<file path="src/rtl/switch_debouncer.sv">
// Synchronises and debounces a vector of raw switch pins; emits clean level, press/release pulses and press counts.
// Optional long-press detection is built when SWITCH_DEBOUNCER_LONG_PRESS_EN is defined.
module switch_debouncer #(
  parameter int NUM_SW          = 2,
  parameter int DEBOUNCE_CYCLES = 600000,
  parameter bit ACTIVE_LOW      = 1'b0,
  parameter int LONG_CYCLES     = 60000000
) (
  input  logic                  clk,
  input  logic                  reset_n,
  input  logic [NUM_SW-1:0]     sw_in,
  output logic [NUM_SW-1:0]     sw_state,
  output logic [NUM_SW-1:0]     press_pulse,
  output logic [NUM_SW-1:0]     release_pulse,
  output logic [NUM_SW-1:0]     long_pulse,
  output logic [NUM_SW*8-1:0]   press_count
);

  localparam int CW = $clog2(DEBOUNCE_CYCLES);
  localparam logic [CW-1:0] CNT_LAST = CW'(DEBOUNCE_CYCLES - 1);

`ifdef SWITCH_DEBOUNCER_LONG_PRESS_EN
  localparam int HW = $clog2(LONG_CYCLES + 1);
  localparam logic [HW-1:0] HOLD_MAX = HW'(LONG_CYCLES);
  localparam logic [HW-1:0] HOLD_PRE = HW'(LONG_CYCLES - 1);
`endif

  typedef enum logic [1:0] {
    RELEASED   = 2'd0,
    PRESS_PEND = 2'd1,
    PRESSED    = 2'd2,
    REL_PEND   = 2'd3
  } state_t;

  for (genvar i = 0; i < NUM_SW; i++) begin : g_ch
    logic          sync1;
    logic          sync2;
    logic          level;
    state_t        state;
    state_t        state_nxt;
    logic [CW-1:0] cnt;
    logic [CW-1:0] cnt_nxt;
    logic          press_nxt;
    logic          release_nxt;
    logic          press_q;
    logic          release_q;
    logic [7:0]    count;

    // Sync flops idle at the released pin level so reset never looks like a press.
    always_ff @(posedge clk or negedge reset_n) begin
      if (!reset_n) begin
        sync1 <= ACTIVE_LOW;
        sync2 <= ACTIVE_LOW;
      end else begin
        sync1 <= sw_in[i];
        sync2 <= sync1;
      end
    end

    assign level = sync2 ^ ACTIVE_LOW;

    always_comb begin
      state_nxt   = state;
      cnt_nxt     = '0;
      press_nxt   = 1'b0;
      release_nxt = 1'b0;
      unique case (state)
        RELEASED: begin
          if (level) begin
            state_nxt = PRESS_PEND;
            cnt_nxt   = cnt + CW'(1);
          end
        end
        PRESS_PEND: begin
          if (!level) begin
            state_nxt = RELEASED;
          end else if (cnt == CNT_LAST) begin
            state_nxt = PRESSED;
            press_nxt = 1'b1;
          end else begin
            cnt_nxt = cnt + CW'(1);
          end
        end
        PRESSED: begin
          if (!level) begin
            state_nxt = REL_PEND;
            cnt_nxt   = cnt + CW'(1);
          end
        end
        REL_PEND: begin
          if (level) begin
            state_nxt = PRESSED;
          end else if (cnt == CNT_LAST) begin
            state_nxt   = RELEASED;
            release_nxt = 1'b1;
          end else begin
            cnt_nxt = cnt + CW'(1);
          end
        end
        default: state_nxt = RELEASED;
      endcase
    end

    always_ff @(posedge clk or negedge reset_n) begin
      if (!reset_n) begin
        state     <= RELEASED;
        cnt       <= '0;
        press_q   <= 1'b0;
        release_q <= 1'b0;
        count     <= 8'd0;
      end else begin
        state     <= state_nxt;
        cnt       <= cnt_nxt;
        press_q   <= press_nxt;
        release_q <= release_nxt;
        if (press_nxt) begin
          count <= count + 8'd1;
        end
      end
    end

    assign sw_state[i]          = (state == PRESSED) || (state == REL_PEND);
    assign press_pulse[i]       = press_q;
    assign release_pulse[i]     = release_q;
    assign press_count[8*i +: 8] = count;

`ifdef SWITCH_DEBOUNCER_LONG_PRESS_EN
    logic [HW-1:0] hold;
    logic          long_q;

    // Hold counter saturates so only one long pulse can fire per press.
    always_ff @(posedge clk or negedge reset_n) begin
      if (!reset_n) begin
        hold   <= '0;
        long_q <= 1'b0;
      end else begin
        long_q <= sw_state[i] && (hold == HOLD_PRE);
        if (!sw_state[i]) begin
          hold <= '0;
        end else if (hold != HOLD_MAX) begin
          hold <= hold + HW'(1);
        end
      end
    end

    assign long_pulse[i] = long_q;
`else
    assign long_pulse[i] = 1'b0;
`endif
  end

endmodule

</file>
<file path="config.mk">
export PLATFORM = ihp-sg13g2
export DESIGN_NAME = switch_debouncer
export DESIGN_NICKNAME = d
export VERILOG_FILES = /design/src/rtl/switch_debouncer.sv
export SDC_FILE = /design/constraint.sdc
export NUM_CORES = 1
export LEC_CHECK = 0
export BUFFER_PORTS_ARGS = -buffer_cell sg13g2_buf_4
export CAP_MARGIN = 20
export CORE_ASPECT_RATIO = 1.75
export CORE_MARGIN = 30
export CORE_UTILIZATION = 45
export DETAILED_ROUTE_END_ITERATION = 7
export GPL_ROUTABILITY_DRIVEN = 0
export MAX_ROUTING_LAYER = Metal4
export PLACE_DENSITY = 0.67
export SYNTH_ARGS = -nofsm -noshare
export SYNTH_HDL_FRONTEND = slang
export SYNTH_SLANG_ARGS = --single-unit
export TNS_END_PERCENT = 50
</file>
<file path="constraint.sdc">
create_clock -name clk -period 1 [get_ports clk]
set_input_delay 0.05 -clock clk [delete_from_list [all_inputs] [get_ports clk]]
set_output_delay 0.05 -clock clk [all_outputs]
set_load 0.02 [all_outputs]
</file>
==> results.toml, run 1 <==
[floorplan]
die_x_um = 147
io_pins = 28
core_sq_um = 13100
die_area_sq_um = 31300
die-height_um = 213
start_util_pct = 45.5
n_tap_cell = 0
num_rows = 40

[route]
antenna_left = 0
drt_iter0_drc = 106
wl_per_cell_um = 23.3
drc = 0
vias = 2633
detail_route.vias_per_cell = 5.61
first_pass_iters = 4
drt_wl_total_mm = 10.9
wl_metal4_um = 414
dr_wl_metal3_mm = 3.61
routed.top_layer = "Metal4"
drt-metal2-wl_mm = 6.89

[hold_path]
min_path_type = "reg2reg"
hold_path_startpoint = "g_ch[1].sync1"
hold_path_depth = 0
holdPathEnd = "g_ch[1].level"

[clock_tree]
cts_root_buf = "buf_8"
cts.sinks = 68
numCtsBuffers = 17
cts_tree = "done"
clock_path_buffers = 2
cts.htree.levels = 4
clk_latency_ns = 0.29
clk_pin_slew_worst_paths_ns = 0.03

[yosys]
ys_ff_latch = 68
yosys-top-cells-area = "dfrbpq_1, xnor2_1, xor2_1"
seq_area_frac_synth_pct = 55.7
synthDistinctLibCells = 31
avgSynthCellArea_sq_um = 18.6
yosysTopAreaCell = "dfrbpq_1"
syn_inst = 321
yosysTopAreaCellShare_pct = 55.7
yosysWarnings = 1
syn-cell-area_sq_um = 5980

[power_and_ir_drop]
p_leak_nw = 369
vdd_drop_max_mv = 7.45
power.density_nw_per_um2 = 868
p_total_mw = 7.29

[timing]
rsz0062_at_grt = "true"
setup_ws_ns = -0.145
finalSetupViolations = 46
hold_violations = 0
drv_fanout = 1
relSlewSlack_pct = 91.6
finalCriticalPeriod_ns = 1.14
fin_crit_sh_pct = 114
tightest_slew_ns = 0.211
timing.fmax_ghz = 0.873
clock_skew_ns = 0.00823
drv_slew = 0

[worst_setup_path]
worstPathCellList = "and4_1 -> nand4_1 -> buf_4 -> buf_8 -> nor4_2 -> xor2_1"
required_ns = 1.17
reg2reg_to = "g_ch[0].count[4]"
r2r_slack_ns = -0.14
cp_slowest_cell = "and4_1"
max_stage_delay_ns = 0.23
endpoint_kind = "flip-flop"
critPathKind = "reg2reg"
crit_arrival_ns = 1.32
worstRegToRegCells = 6
timing.rr.start = "g_ch[0].cnt[10]"
critPathMaxFanout = 5
worstSetupStartpointType = "flip-flop"

[placement]
port_buffers = 25
hpwlAfterDp_mm = 8.05
place_ws_ns = -0.104

[final_layout]
diodes = 0
fillerInstances = 601
fin_nets = 460
syn_to_final_growth_pct = 40.4
layout-drive-gt1-share_pct = 29.2

[global_route]
grt_pass1_wl_mm = 17.0
first_global_vias = 2702
overflow = 0
track_usage_pct = 6.69
antenna_found_initial = 0
grt_max_degree = 17

[run]
max_cap_viol_count = 0

[outcome]
outcome = "finished, violations left"
failed_checks = "fanout limit, setup timing"
==> kinds of logic after synthesis <==
family	count (synthesis)	synth area share, %
other cells	1	0.121
mux	2	0.607
buf+inv	33	4.55
xor+xnor	44	10.7
simple gates	147	24.4
flops	68	55.7
compound gates	26	4.00
==> placed cells by master, fill, tap and decap left out, types with 5 or more instances in the layout <==
master | netlist | layout
and2_1 | 7 | 7
a21oi_1 | 12 | 5
nor4_2 | 3 | 14
buf_2 | 7 | 12
nand4_1 | 21 | 21
dfrbpq_2 | 0 | 17
nand3_1 | 15 | 15
xor2_1 | 20 | 20
o21ai_1 | 13 | 13
buf_1 | 12 | 80
buf_8 | 2 | 13
a21oi_2 | 0 | 7
nor2_2 | 0 | 9
buf_4 | 1 | 32
buf_16 | 0 | 17
dfrbpq_1 | 68 | 51
nor3_1 | 8 | 5
inv_1 | 11 | 21
or3_1 | 9 | 9
xnor2_1 | 24 | 24
nand2_1 | 17 | 13
nor2_1 | 31 | 22
==> critical path: cells and delay by family (launching register included) <==
| kind | cells | cell delay, ns |
|---|---|---|
| XOR/XNOR | 1 | 0.12 |
| buffers and inverters | 2 | 0.20 |
| flip-flops | 1 | 0.19 |
| AND/OR/NAND/NOR | 3 | 0.51 |
==> flip-flops by register name, indices dropped and copies added (netlist names) <==
| register | flops |
|---|---|
| g_ch.cnt | 40 |
| g_ch.state | 4 |
| g_ch.release_q | 2 |
| g_ch.press_q | 2 |
| g_ch.level | 2 |
| g_ch.sync1 | 2 |
| g_ch.count | 16 |
==> synth_stat cells <==
cell type and instances:
nor2_1 31, buf_1 12, inv_1 11, and3_1 3, nor4_1 13, buf_2 7
nor4_2 3, dfrbpq_1 68, or3_1 9, mux2_1 2, nor2b_1 2, nand2b_1 3
buf_4 1, nor3_2 1, or2_1 2, a21oi_1 12, xnor2_1 24, o21ai_1 13
and4_1 6, nand2_1 17, and2_1 7, xor2_1 20, nand4_1 21, nand3b_1 2
a21o_1 1, nor3_1 8, and3_2 1, or4_1 3, nand3_1 15, tielo 1
buf_8 2
==> repair_timing <==
| item | 4_1_cts | 5_1_grt |
|---|---|---|
| pin swaps | 17 | 21 |
| hold buffers | 3 | 0 |
| endpoints found under the setup margin | 49 | 53 |
| endpoints found under the hold margin | 4 | 0 |
| resized for setup | 12 | 31 |
| setup buffers | 6 | 4 |
| cloned | 0 | 0 |
==> how the worst max path moves through the flow <==
stage	end	startpoint	cells after the start
after floorplan	g_ch[0].count[7]	g_ch[0].cnt[9]	6
after global placement	g_ch[0].cnt[19]	g_ch[0].cnt[3]	6
after detailed placement	g_ch[0].cnt[16]	g_ch[0].cnt[3]	6
after CTS	g_ch[0].cnt[8]	g_ch[0].cnt[0]	6
after global routing	g_ch[0].cnt[19]	g_ch[0].cnt[10]	6
final	g_ch[0].count[4]	g_ch[0].cnt[10]	6
==> where the power goes <==
group,switching (mW),internal (mW)
Clock,0.958,2.46
Combinational,0.0898,0.0638
Sequential,0.00714,3.71
Total,1.05,6.24
==> per-stage QoR <==
step           instance area [sq um]  instances  TNS, ns  hold slack (ns)  util (%)
2_1_floorplan                   6150        322    -1.23           0.0822         -
3_3_place_gp                    7160        425    -2.18            0.142      54.5
3_5_place_dp                    7160        425    -2.61            0.142      54.5
4_1_cts                         8190        466    -1.96            0.195      62.3
5_1_grt                         8400        469    -5.92            0.196      63.9
6_report                        8400        469    -3.35            0.193      63.9
==> per-layer routing <==
layer	vias to the layer above	GRT usage, %
Metal5	-	-
Metal3	52	6.09
Metal2	1128	14.0
Metal4	0	0.174
Metal1	1453	-
==> cell type report <==
cell class	instances	area [sq um]	area share, %
clock buffer	20	771	9.18
clock inverter	12	65.3	0.778
inverter	11	63.5	0.756
multi-input combinational	219	2610	31.1
sequential	68	3360	40.0
tie	2	14.5	0.173
timing repair buffer	137	1510	18.0
(Power assumes the default switching activity.)
==> inputs of run 2 (changes only) <==
--- a/config.mk
+++ b/config.mk
@@ -10,6 +10,7 @@
 export CORE_ASPECT_RATIO = 1.75
 export CORE_MARGIN = 30
 export CORE_UTILIZATION = 45
+export CTS_BUF_LIST = sg13g2_buf_16
 export DETAILED_ROUTE_END_ITERATION = 7
 export GPL_ROUTABILITY_DRIVEN = 0
 export MAX_ROUTING_LAYER = Metal4
==> run 2 against run 1 <==
Net effect: the run still ends with fanout limit, setup timing unresolved; clock power hardly changed; non-clock buffer count stayed put; combinational power is 4% lower; total power is 0.44% higher; global-route usage is 0.053 points higher; via count is 2.2% higher; maximum frequency is 4.5% higher; clock skew is 0.0013 ns higher; flip-flop and latch count stayed put; critical path depth stayed put; worst setup slack better by 0.049 ns; clock-buffer cell count is 3 lower; critical path type unchanged; critical endpoint unchanged; largest cell class unchanged; highest routed layer unchanged.
==> results.toml, run 2 (synthesis results as in run 1) <==
[placement]
port_buffers = 25
dp_cells = 425
hpwlAfterDp_mm = 8.05
place_ws_ns = -0.104
placed_area_sq_um = 7160

[floorplan]
num_rows = 40
die_area_sq_um = 31300
start_util_pct = 45.5
core_sq_um = 13100
die_x_um = 147
io_pins = 28
die-height_um = 213
n_tap_cell = 0

[power_and_ir_drop]
power_switching_mw = 1.05
power_frac_seq_pct = 50.9
power.density_nw_per_um2 = 879
p_total_mw = 7.32
vdd_drop_max_mv = 7.02
p_leak_nw = 368
pwr-share-clk_pct = 47.1
p_sw_share_pct = 14.4
p_int_mw = 6.27
pwr-share-comb_pct = 2.0

[route]
drt_wl_total_mm = 10.9
antenna_left = 0
wl_per_cell_um = 23.2
drt_iter0_drc = 84
vias = 2690
drc = 0
detail_route.vias_per_cell = 5.74
first_pass_iters = 4

[worst_setup_path]
critPathKind = "reg2reg"
worstPathCellList = "and4_1 -> nand4_1 -> buf_4 -> buf_8 -> nor4_2 -> xor2_1"
crit_arrival_ns = 1.18
cp_slowest_cell = "and4_1"
critPathTopFamily = "simple AND/OR/NAND/NOR gates"
max_stage_delay_ns = 0.20
required_ns = 1.09
crit_buf_inv = 2
worstSetupStartpointType = "flip-flop"
critPathMaxFanout = 5
endpoint_kind = "flip-flop"

[run]
max_cap_viol_count = 0

[timing]
rsz0062_at_grt = "true"
tightest_slew_ns = 0.229
drv_fanout = 1
clock_skew_ns = 0.00956
fin_crit_sh_pct = 110
finalSetupViolations = 46
relSlewSlack_pct = 90.9
setup_ws_ns = -0.0956
tns_ns = -2.47
timing.fmax_ghz = 0.913
hold_violations = 0
hold_ws_ns = 0.0622
finalCriticalPeriod_ns = 1.10
drv_slew = 0

[clock_tree]
cts.sinks = 68
clock_path_buffers = 2
cts.htree.levels = 4
clk_latency_ns = 0.22
numCtsBuffers = 17
cts_root_buf = "buf_16"
cts_tree = "done"
clk_pin_slew_worst_paths_ns = 0.02

[final_layout]
layout-drive-gt1-share_pct = 27.7
layout_commonest_cell = "buf_1"
reg_top3 = "g_ch.cnt: 40 flops, g_ch.count: 16 flops, g_ch.state: 4 flops"
fin_cells = 469
fin_nets = 460
syn_to_final_growth_pct = 39.3
diodes = 0
regMostFlops = "g_ch.cnt"
largest_reg_flops = 40
stdcell_area_sq_um = 8330
utilization_pct = 63.4
final_cell_mix = "buf_1, dfrbpq_1, buf_4"

[hold_path]
min_path_type = "in2async"

[global_route]
grt_max_degree = 17
track_usage_pct = 6.74
antenna_found_initial = 0
first_global_vias = 2698
overflow = 0
grt_pass1_wl_mm = 17.1

[outcome]
outcome = "finished, violations left"
failed_checks = "fanout limit, setup timing"
[run 2: layout make-up]
class,instances,area (sq um)
Sequential cell,68,3360
Inverter,11,61.7
Clock inverter,15,81.6
Timing Repair Buffer,137,1440
Multi-Input combinational cell,219,2610
Clock buffer,17,771
Fill cell,618,4800
Tie cell,2,14.5
[run 2: power groups by stage]
| stage | Clock [mW] | Sequential (mW) | Combinational [mW] |
|---|---|---|---|
| 5_1_grt | 3.61 | 3.72 | 0.163 |
| 2_1_floorplan | 0 | 3.76 | 0.0438 |
| 3_3_place_gp | 0 | 3.75 | 0.136 |
| 3_5_place_dp | 0 | 3.75 | 0.139 |
| 4_1_cts | 3.50 | 3.72 | 0.146 |
| 6_report | 3.45 | 3.73 | 0.148 |
[run 2: path summary, 6_finish.rpt]
check	from	to	slack [ns]	depth (start not counted)
max	g_ch[0].cnt[10]	g_ch[0].count[4]	-0.1	6
min	reset_n	g_ch[1].cnt[12]	0.06	1
max reg2reg	g_ch[0].cnt[10]	g_ch[0].count[4]	-0.1	6
min in group clk	g_ch[1].sync1	g_ch[1].level	0.19	0
max in group asynchronous	reset_n	g_ch[0].sync1	0.59	3
min reg2reg	g_ch[1].sync1	g_ch[1].level	0.19	0
[run 2: worst register-to-register path, stage delays in order (launching register included)]
cell	delay (ns)
dfrbpq_2	0.18
and4_1	0.20
nand4_1	0.13
buf_4	0.12
buf_8	0.08
nor4_2	0.14
xor2_1	0.12
[run 2: routing by layer]
metal / share of wire [%] / up-vias / wire (um) / track usage, %
Metal1: - / 1454 / - / -
Metal2: 65 / 1197 / 7100 / 14.2
Metal3: 33 / 39 / 3630 / 6.23
Metal4: 1.4 / 0 / 150 / 0
Metal5: 0 / - / 0 / -
[run 2: timing repair]
| action | 4_1_cts | 5_1_grt |
|---|---|---|
| setup buffers | 5 | 6 |
| pin swaps | 20 | 15 |
| setup endpoints to repair | 49 | 53 |
| hold endpoints to repair | 2 | 0 |
| resized for setup | 13 | 18 |
| hold buffers | 2 | 0 |
